$ cat config.mk
export PLATFORM = ihp-sg13g2
export DESIGN_NAME = shift_add_multiplier_flat
export DESIGN_NICKNAME = d
export VERILOG_FILES = /design/src/rtl/shift_add_multiplier_pkg.sv /design/src/rtl/shift_add_multiplier_if.sv /design/src/rtl/shift_add_multiplier_magnitude_sign_unit.sv /design/src/rtl/shift_add_multiplier.sv /design/src/flat_wrapper.sv
export SDC_FILE = /design/constraint.sdc
export NUM_CORES = 1
export LEC_CHECK = 0
export BUFFER_PORTS_ARGS = -buffer_cell sg13g2_buf_4
export CAP_MARGIN = 10
export CORE_UTILIZATION = 45
export CTS_CLUSTER_SIZE = 8
export DETAILED_ROUTE_END_ITERATION = 10
export GPL_TIMING_DRIVEN = 1
export PLACE_DENSITY = 0.63
export SLEW_MARGIN = 20
export SYNTH_ARGS = -nofsm -noshare
export SYNTH_HDL_FRONTEND = slang
export SYNTH_SLANG_ARGS = --single-unit
$ cat constraint.sdc
create_clock -name clk -period 2 [get_ports clk]
set_input_delay 0.2 -clock clk [delete_from_list [all_inputs] [get_ports clk]]
set_output_delay 0.2 -clock clk [all_outputs]
set_load 0.005 [all_outputs]
$ cat src/rtl/shift_add_multiplier_pkg.sv
// Shared constants for the sequential arithmetic units (multiplier, divider).
//   - Sequencer state encoding
//   - Iteration-counter width helper
package mult_pkg;

  localparam logic [1:0] IDLE = 2'd0;
  localparam logic [1:0] CALC = 2'd1;
  localparam logic [1:0] SIGN = 2'd2;
  localparam logic [1:0] DONE = 2'd3;

  // Counter must hold the value `width` itself, not just width-1.
  function automatic int cnt_width(input int width);
    return $clog2(width + 1);
  endfunction

endpackage

$ cat src/rtl/shift_add_multiplier_if.sv
// Handshake/operand bundle for shift_add_multiplier.
//   master: drives start, operands, signed_op; receives product, overflow, done, busy
//   slave : the multiplier side
interface shift_add_multiplier_if #(
  parameter int WIDTH = 8
);
  logic                 start;
  logic [WIDTH-1:0]     multiplicand;
  logic [WIDTH-1:0]     multiplier;
  logic                 signed_op;
  logic [2*WIDTH-1:0]   product;
  logic                 overflow;
  logic                 done;
  logic                 busy;

  modport master (
    output start, multiplicand, multiplier, signed_op,
    input  product, overflow, done, busy
  );

  modport slave (
    input  start, multiplicand, multiplier, signed_op,
    output product, overflow, done, busy
  );
endinterface

$ cat src/rtl/shift_add_multiplier_magnitude_sign_unit.sv
// Conditional two's-complement negate.
//   value  : operand
//   negate : 1 returns -value, 0 returns value unchanged
//   result : WIDTH-bit result
module magnitude_sign_unit #(
  parameter int WIDTH = 8
) (
  input  logic [WIDTH-1:0] value,
  input  logic             negate,
  output logic [WIDTH-1:0] result
);
  assign result = negate ? (~value + WIDTH'(1)) : value;
endmodule

$ cat src/rtl/shift_add_multiplier.sv
// Sequential shift-add multiplier, one partial product per clock.
// Signed operands are reduced to magnitudes, multiplied unsigned, then the
// sign is reapplied on the 2*WIDTH result.
//   clk : rising-edge clock
//   rst : asynchronous active-low reset
//   bus : slave side of shift_add_multiplier_if (start/operands in,
//         product/overflow/done/busy out)
//
// state | meaning
// IDLE  | waiting for start; zero operand short-circuits to DONE
// CALC  | one add/shift step per cycle, WIDTH steps
// SIGN  | apply sign to accumulator, compute overflow
// DONE  | result held until start is seen low
module shift_add_multiplier
  import mult_pkg::*;
#(
  parameter int WIDTH = 8
) (
  input  logic                 clk,
  input  logic                 rst,
  shift_add_multiplier_if.slave bus
);
  localparam int CW = cnt_width(WIDTH);
  localparam int PW = 2 * WIDTH;

  logic [1:0]       state_q, state_d;
  logic [CW-1:0]    cnt_q, cnt_d;
  logic [PW-1:0]    acc_q, acc_d;
  logic [WIDTH-1:0] mcand_q, mcand_d;
  logic [WIDTH-1:0] mplier_q, mplier_d;
  logic             neg_q, neg_d;
  logic             signed_q, signed_d;
  logic [PW-1:0]    product_q, product_d;
  logic             overflow_q, overflow_d;

  logic [WIDTH-1:0] a_mag, b_mag;
  logic [PW-1:0]    signed_prod;
  logic [WIDTH-1:0] addend;
  logic [WIDTH:0]   sum;
  logic [WIDTH:0]   prod_top;
  logic             ovf;

  magnitude_sign_unit #(.WIDTH(WIDTH)) u_mag_a (
    .value  (bus.multiplicand),
    .negate (bus.signed_op & bus.multiplicand[WIDTH-1]),
    .result (a_mag)
  );

  magnitude_sign_unit #(.WIDTH(WIDTH)) u_mag_b (
    .value  (bus.multiplier),
    .negate (bus.signed_op & bus.multiplier[WIDTH-1]),
    .result (b_mag)
  );

  magnitude_sign_unit #(.WIDTH(PW)) u_sign_fix (
    .value  (acc_q),
    .negate (neg_q),
    .result (signed_prod)
  );

  always_comb begin
    addend   = mplier_q[0] ? mcand_q : '0;
    // Carry out of the upper half lands in the top bit after the shift.
    sum      = {1'b0, acc_q[PW-1:WIDTH]} + {1'b0, addend};
    prod_top = signed_prod[PW-1:WIDTH-1];
    ovf      = signed_q ? !((&prod_top) || !(|prod_top))
                        : (|signed_prod[PW-1:WIDTH]);

    state_d    = state_q;
    cnt_d      = cnt_q;
    acc_d      = acc_q;
    mcand_d    = mcand_q;
    mplier_d   = mplier_q;
    neg_d      = neg_q;
    signed_d   = signed_q;
    product_d  = product_q;
    overflow_d = overflow_q;

    case (state_q)
      IDLE: begin
        if (bus.start) begin
          if (bus.multiplicand == '0 || bus.multiplier == '0) begin
            product_d  = '0;
            overflow_d = 1'b0;
            state_d    = DONE;
          end else begin
            mcand_d  = a_mag;
            mplier_d = b_mag;
            neg_d    = bus.signed_op & (bus.multiplicand[WIDTH-1] ^ bus.multiplier[WIDTH-1]);
            signed_d = bus.signed_op;
            acc_d    = '0;
            cnt_d    = CW'(WIDTH);
            state_d  = CALC;
          end
        end
      end
      CALC: begin
        acc_d    = {sum, acc_q[WIDTH-1:1]};
        mplier_d = {1'b0, mplier_q[WIDTH-1:1]};
        cnt_d    = cnt_q - CW'(1);
        if (cnt_q == CW'(1)) state_d = SIGN;
      end
      SIGN: begin
        product_d  = signed_prod;
        overflow_d = ovf;
        state_d    = DONE;
      end
      DONE: begin
        if (!bus.start) state_d = IDLE;
      end
      default: state_d = IDLE;
    endcase
  end

  always_ff @(posedge clk or negedge rst) begin
    if (!rst) begin
      state_q    <= IDLE;
      cnt_q      <= '0;
      acc_q      <= '0;
      mcand_q    <= '0;
      mplier_q   <= '0;
      neg_q      <= 1'b0;
      signed_q   <= 1'b0;
      product_q  <= '0;
      overflow_q <= 1'b0;
    end else begin
      state_q    <= state_d;
      cnt_q      <= cnt_d;
      acc_q      <= acc_d;
      mcand_q    <= mcand_d;
      mplier_q   <= mplier_d;
      neg_q      <= neg_d;
      signed_q   <= signed_d;
      product_q  <= product_d;
      overflow_q <= overflow_d;
    end
  end

  assign bus.product  = product_q;
  assign bus.overflow = overflow_q;
  assign bus.done     = (state_q == DONE);
  assign bus.busy     = (state_q == CALC) || (state_q == SIGN);
endmodule

$ cat src/flat_wrapper.sv
// flat-port wrapper written by rule: the top's interface ports become plain ports
module shift_add_multiplier_flat import mult_pkg::*;
#(
  parameter int WIDTH = 8
)
  (clk, rst, bus_start, bus_multiplicand, bus_multiplier, bus_signed_op, bus_product, bus_overflow, bus_done, bus_busy);
  shift_add_multiplier_if #(.WIDTH(WIDTH)) bus_i ();
  input  logic clk;
  input  logic rst;
  input wire logic [$bits(bus_i.start)-1:0] bus_start;
  input wire logic [$bits(bus_i.multiplicand)-1:0] bus_multiplicand;
  input wire logic [$bits(bus_i.multiplier)-1:0] bus_multiplier;
  input wire logic [$bits(bus_i.signed_op)-1:0] bus_signed_op;
  output wire logic [$bits(bus_i.product)-1:0] bus_product;
  output wire logic [$bits(bus_i.overflow)-1:0] bus_overflow;
  output wire logic [$bits(bus_i.done)-1:0] bus_done;
  output wire logic [$bits(bus_i.busy)-1:0] bus_busy;
  assign bus_i.start = bus_start;
  assign bus_i.multiplicand = bus_multiplicand;
  assign bus_i.multiplier = bus_multiplier;
  assign bus_i.signed_op = bus_signed_op;
  assign bus_product = bus_i.product;
  assign bus_overflow = bus_i.overflow;
  assign bus_done = bus_i.done;
  assign bus_busy = bus_i.busy;
  shift_add_multiplier #(.WIDTH(WIDTH)) u_core (.clk(clk), .rst(rst), .bus(bus_i));
endmodule
==> results of run 1 <==
[cell usage in the layout (no fill, tap or decap)]
cell	count
dfrbpq_1	57
o21ai_1	56
nand2_1	45
nor2_1	43
buf_4	39
inv_1	36
buf_1	36
xnor2_1	32
nand3_1	28
nor3_1	19
a21oi_1	17
buf_8	16
xor2_1	10
a22oi_1	9
nand4_1	8
nand2b_1	6
and2_1	6
or2_1	6
a21o_1	5
mux2_1	5
and3_1	5
nand3b_1	4
or4_1	3
nor4_1	3
buf_2	3
nor2b_1	2
or2_2	2
or3_1	2
and4_1	1
nor4_2	1
nor3_2	1
nand2_2	1
a221oi_1	1
[final timing paths]
path                                       startpoint                endpoint  cells past startpoint  slack (ns)
worst max-delay path                  u_core.acc_q[3]     u_core.bus.overflow                      7        0.35
worst min-delay path              bus_multiplicand[7]       u_core.mcand_q[7]                      3        0.06
worst max register to register        u_core.acc_q[3]     u_core.bus.overflow                      7        0.35
worst min register to register  u_core.bus.product[3]   u_core.bus.product[3]                      2        0.28
max in group asynchronous                         rst       u_core.mcand_q[3]                      4        1.38
min in group asynchronous                         rst  u_core.bus.product[15]                      1        0.08
[report_power, final]
part	total, mW	switching (mW)	internal (mW)
logic	2.07	1.12	0.951
clock network	0.952	0.340	0.612
registers	2.58	0.297	2.28
total	5.60	1.75	3.85
[synthesized netlist by cell type, types with 4 or more instances]
| cell type | number | area share [%] |
|---|---|---|
| a22oi_1 | 9 | 1.5 |
| nand3_1 | 28 | 3.9 |
| xor2_1 | 10 | 2.2 |
| inv_1 | 29 | 2.4 |
| xnor2_1 | 32 | 7.2 |
| buf_1 | 17 | 1.9 |
| a21oi_1 | 17 | 2.4 |
| and2_1 | 6 | 0.84 |
| nor3_1 | 19 | 2.7 |
| buf_8 | 5 | 1.8 |
| nor2_1 | 43 | 4.8 |
| nand2b_1 | 6 | 0.84 |
| buf_2 | 5 | 0.70 |
| buf_4 | 5 | 1.1 |
| mux2_1 | 5 | 1.4 |
| a21o_1 | 5 | 0.98 |
| and3_1 | 5 | 0.98 |
| nand2_1 | 45 | 5.0 |
| dfrbpq_1 | 57 | 43 |
| o21ai_1 | 56 | 7.8 |
| nand4_1 | 8 | 1.3 |
| nand3b_1 | 4 | 0.78 |
| or2_1 | 6 | 0.84 |
[logic make-up after synthesis]
family                 count (synthesis)  share of synthesized area, %
AO/OA/AOI/OAI                         88                          12.9
XOR/XNOR                              42                          9.40
buffers and inverters                 61                          7.98
flip-flops                            57                          43.1
multiplexers                           5                          1.40
AND/OR/NAND/NOR                      186                          25.2
[worst register-to-register path, stage delays in order, from the launching register on]
cell,delay (ns)
dfrbpq_1,0.21
nor4_2,0.28
nand4_1,0.23
o21ai_1,0.25
mux2_1,0.22
or4_1,0.18
o21ai_1,0.10
o21ai_1,0.06
[registers in the layout, summed over array words and instances (netlist names)]
name and count:
u_core.cnt_q 4, u_core.bus.product 16, u_core.state_q 2, u_core.mcand_q 8
u_core.bus.overflow 1, u_core.mplier_q 8, u_core.signed_q 1, u_core.neg_q 1
u_core.acc_q 16
[layer usage]
metal	wire, um	vias to the layer above
Metal5	0	-
Metal4	126	0
Metal3	4750	36
Metal2	6230	1363
Metal1	-	1658
[final cells by class]
cell class / count / area, sq um
sequential: 57 / 2790
timing repair buffer: 77 / 840
multi-input combinational: 321 / 3170
clock inverter: 7 / 38.1
inverter: 29 / 158
fill: 809 / 6610
clock buffer: 17 / 392
==> results.ini, run 1 <==
[critical_path]
critPathTopFamily=simple AND/OR/NAND/NOR gates
crit_path_start_kind=flip-flop
path_max_fanout=6
worst-path-buf-inv=0
path_class=flip-flop to flip-flop
arrival_ns=1.86
critPathMaxStageDelay_ns=0.28
cp_common_cell=o21ai_1
cpMaxStageDelayCell=nor4_2
crit_chain=nor4_2, nand4_1, o21ai_1, mux2_1, or4_1, o21ai_1, o21ai_1
cp.required_ns=2.22
endpoint_kind=flip-flop

[logic_synthesis]
synth_flop_cell=dfrbpq_1
netlist_instances=439
syn_area_sq_um=6480
synthesis.nets=459
syn_area_per_cell_sq_um=14.8
yosys_register_bits=57
yosysWarnings=1
yosysUniqueCellTypes=33
ys_seq_area_share_pct=43.1

[floorplan]
start_util_pct=46.3
row_count=31
die_w_um=155
die-area_sq_um=24000
core-area_sq_um=14000
num_io_pins=39
die_h_um=155
n_tap_cell=0

[cells_and_area]
fin_util_pct=52.8
nNetsFinal=523
final_cells=508
n_antenna_cell=0
area_growth_pct=14.0
final_layout_size_suffix_gt1_share_pct=12.4
final_area_sq_um=7390

[sta]
fin_crit_sh_pct=82.3
hold_viol_final=0
fin_crit_ns=1.65
tightest_slew_ns=0.405
drv_fanout=1
fmax_mhz=608
rsz0062_at_grt=no
fin_worst_skew_ns=0.00634
relSlewSlack_pct=83.9
setup_viol=0
layout_setup_ws_ns=0.355
whs_ns=0.0649
final_max_slew_viol_count=0
setup_tns_ns=0

[placed_design]
dp.cells=484
hpwl_um=8680
place_congestion=0.502
dpl_cell_area_sq_um=6960
io_buffers=38
dp_slack_ns=0.321

[global_route]
grt_pass1_wl_um=19000
grt_antenna_before_repair=0
use_metal3_pct=10.4
grt-ovfl-total=0
grt_use_total_pct=6.85
first_global_vias=3137
grtUsagemetal4_pct=0
use_metal2_pct=17.8
grt_max_degree=17
busiest_layer=Metal2

[clocking]
cts_hold_buf=0
clk_path_buf_depth=2
numCtsBuffers=17
cts.root.buffer_cell=buf_4
post_cts_resize_count=0
path_clk_slew_ns=0.03
postCtsSetupRepairBufs=0
clkSinkCount=57
htreeDepth=4
clock_latency_ns=0.33
cts_tree=done

[routing]
wl_per_cell_um=21.9
via_count=3057
drtAntennaViolNets=0
dr.pass1.iters=4
viasPerCell=6.02
drc=0
drt_iter0_markers=179
drt_wl_total_um=11100

[power]
p_leak_nw=456
total_power_mw=5.60
powerDensity_nw_per_um2=757
ir_drop_uv=12900

[run_status]
violations=max-fanout violations
status=finished with violations

[job]
cap_viol_max_count=0

[hold_path]
hold_path.class=primary input to flip-flop

(Power assumes the default switching activity.)
==> run 2: changes to the inputs <==
==> constraint.sdc (replaced) <==
create_clock -name clk -period 1.7 [get_ports clk]
set_input_delay 0.17 -clock clk [delete_from_list [all_inputs] [get_ports clk]]
set_output_delay 0.17 -clock clk [all_outputs]
set_load 0.005 [all_outputs]
==> run 2 against run 1 <==
Net effect:
- the flow still finishes with violations (max-fanout violations)
- clock skew decreased by 0.00051 ns
- cell count is 1.4% higher
- die area unchanged
- clock-buffer cell count is the same
- via count up 4.4%
- utilization increased by 0.88 points
- register-to-register slack got worse by 0.18 ns
- cell area is 1.7% higher
- total power is 19% higher
- critical endpoint is now u_core.acc_q[14]
==> results.ini, run 2 (same netlist as run 1, synthesis figures left out) <==
[routing]
wl_per_cell_um=22.3  ; +1.8%
drt_iter0_markers=162  ; -9.5%
viasPerCell=6.20  ; +3.0%
drt_wl_total_um=11500  ; +3.2%
drtAntennaViolNets=0  ; unchanged
drc=0  ; unchanged
via_count=3191  ; +4.4%
dr.pass1.iters=4  ; unchanged

[job]
cap_viol_max_count=0  ; unchanged

[cells_and_area]
area_growth_pct=16.0
layout_common_cells=dfrbpq_1 (57), o21ai_1 (56), nand2_1 (45), nor2_1 (43)
final_common_cell=dfrbpq_1
n_antenna_cell=0  ; unchanged
fillers=793  ; -2.0%
final_cells=515  ; +1.4%
final_layout_size_suffix_gt1_share_pct=12.8  ; +0.41 points
nNetsFinal=530  ; +1.3%

[critical_path]
critPathMaxStageDelay_ns=0.24  ; -0.04 ns
crit_chain=buf_2, nand3_1, nand4_1, a22oi_1, or3_1, nand4_1, xnor2_1, o21ai_1
worst-path-buf-inv=1  ; +1
crit_path_start_kind=flip-flop
critPathTopFamily=simple AND/OR/NAND/NOR gates
endpoint_kind=flip-flop
crit_end=u_core.acc_q[14]
path_class=flip-flop to flip-flop
cpMaxStageDelayCell=a22oi_1
rr_endpoint=u_core.acc_q[14]
r2r_slack_ns=0.17  ; -0.18 ns
path_max_fanout=7  ; +1
cp.required_ns=1.90  ; -0.32 ns
crit_path_start=u_core.acc_q[9]
reg2reg_from=u_core.acc_q[9]
arrival_ns=1.73  ; -0.13 ns
r2r_cells=8  ; +1
cp_common_cell=nand4_1
worst-path-stages=8  ; +1

[sta]
drv_fanout=1  ; unchanged
rsz0062_at_grt=no
hold_viol_final=0  ; unchanged
tightest_slew_ns=0.311  ; -0.0935 ns
relSlewSlack_pct=87.6  ; +3.7 points
fin_worst_skew_ns=0.00582  ; -0.000515 ns
setup_tns_ns=0  ; unchanged
setup_viol=0  ; unchanged
final_max_slew_viol_count=0  ; unchanged
fin_crit_sh_pct=89.8  ; +7.5 points
fmax_mhz=655  ; +7.8%
fin_crit_ns=1.53  ; -0.119 ns

[global_route]
grt_antenna_before_repair=0  ; unchanged
first_global_vias=3174  ; +1.2%
grt_use_total_pct=6.93  ; +0.087 points
grt_pass1_wl_um=19300  ; +1.8%
grt_max_degree=17  ; unchanged
grt-ovfl-total=0  ; unchanged

[power]
ir_drop_uv=14700  ; +14%
powerDensity_nw_per_um2=887  ; +17%
p_leak_nw=450  ; -1.3%

[floorplan]
n_tap_cell=0  ; unchanged
die-area_sq_um=24000  ; unchanged
num_io_pins=39  ; unchanged
row_count=31  ; unchanged
core-area_sq_um=14000  ; unchanged
die_h_um=155  ; unchanged
die_w_um=155  ; unchanged
start_util_pct=46.3  ; unchanged

[placed_design]
dp.cells=490  ; +1.2%
place_congestion=0.500  ; -0.44%
hpwl_um=9060  ; +4.4%
io_buffers=38  ; unchanged

[clocking]
clkSinkCount=57  ; unchanged
htreeDepth=4  ; unchanged
cts_tree=done
clock_latency_ns=0.33  ; about the same
post_cts_resize_count=0  ; unchanged
clk_path_buf_depth=2  ; unchanged
postCtsSetupRepairBufs=0  ; unchanged
numCtsBuffers=17  ; unchanged
path_clk_slew_ns=0.03  ; about the same
cts.root.buffer_cell=buf_4

[run_status]
violations=max-fanout violations
status=finished with violations

[hold_path]
hold_path.class=primary input to flip-flop

==> run 2: changes by cell type in the layout (fill, tap and decap cells not counted) <==
cell	previous run	this run
buf_2	3	2
dlygate4sd3_1	0	1
buf_8	16	20
buf_1	36	39
==> run 2: area by class of cell <==
type | count | area [sq um] | area share [%]
repair buffers | 84 | 963 | 12.8
inverters | 29 | 158 | 2.10
clock inverters | 7 | 38.1 | 0.507
flip-flops and latches | 57 | 2790 | 37.1
multi-input cells | 321 | 3170 | 42.2
clock buffers | 17 | 392 | 5.21
==> run 2: through the flow <==
step	instance area [sq um]	power [mW]	setup slack (ns)	util [%]	hold WS (ns)
floorplan	6480	4.85	0.198	-	0.262
finish	7520	6.67	0.173	53.7	0.0376
global placement	7070	5.52	0.142	50.5	0.273
CTS	7500	6.71	0.200	53.6	0.00868
detailed placement	7070	5.58	0.0789	50.5	0.278
global route	7520	7.17	0.00317	53.7	0.0306
==> run 2: worst min path at each step <==
stage / from / endpoint / slack [ns] / cells after the start
floorplan: u_core.mcand_q[7] / u_core.mcand_q[7] / 0.26 / 2
global placement: u_core.bus.product[7] / u_core.bus.product[7] / 0.27 / 2
detailed placement: u_core.bus.product[5] / u_core.bus.product[5] / 0.28 / 2
CTS: rst / u_core.bus.product[2] / 0.009 / 1
global route: bus_multiplicand[0] / u_core.mcand_q[0] / 0.03 / 2
finish: bus_multiplicand[7] / u_core.mcand_q[7] / 0.04 / 3
==> run 2: repair_timing <==
item / in CTS / in global routing
setup endpoints to repair: 0 / 0
hold buffers: 0 / 1
hold endpoints to repair: 0 / 1
==> run 2: power breakdown <==
| part | total, mW | internal (mW) | switching (mW) |
|---|---|---|---|
| registers | 3.03 | 2.69 | 0.342 |
| logic | 2.52 | 1.18 | 1.34 |
| clock network | 1.12 | 0.720 | 0.397 |
==> run 2: worst register-to-register path, delay by kind of cell (launching register included) <==
family	cells	stage delay [ns]
AOI/OAI and AO/OA	2	0.32
xor gates and xnor gates	1	0.15
buffers and inverters	1	0.14
DFF	1	0.22
and+or+nand+nor	4	0.56
==> run 2: metal layers <==
metal / wire length (um) / vias up / global-route usage [%]
Metal1: - / 1668 / -
Metal2: 6120 / 1451 / 17.6
Metal3: 4990 / 70 / 10.6
Metal4: 344 / 2 / 0.286
Metal5: 3 / - / 0
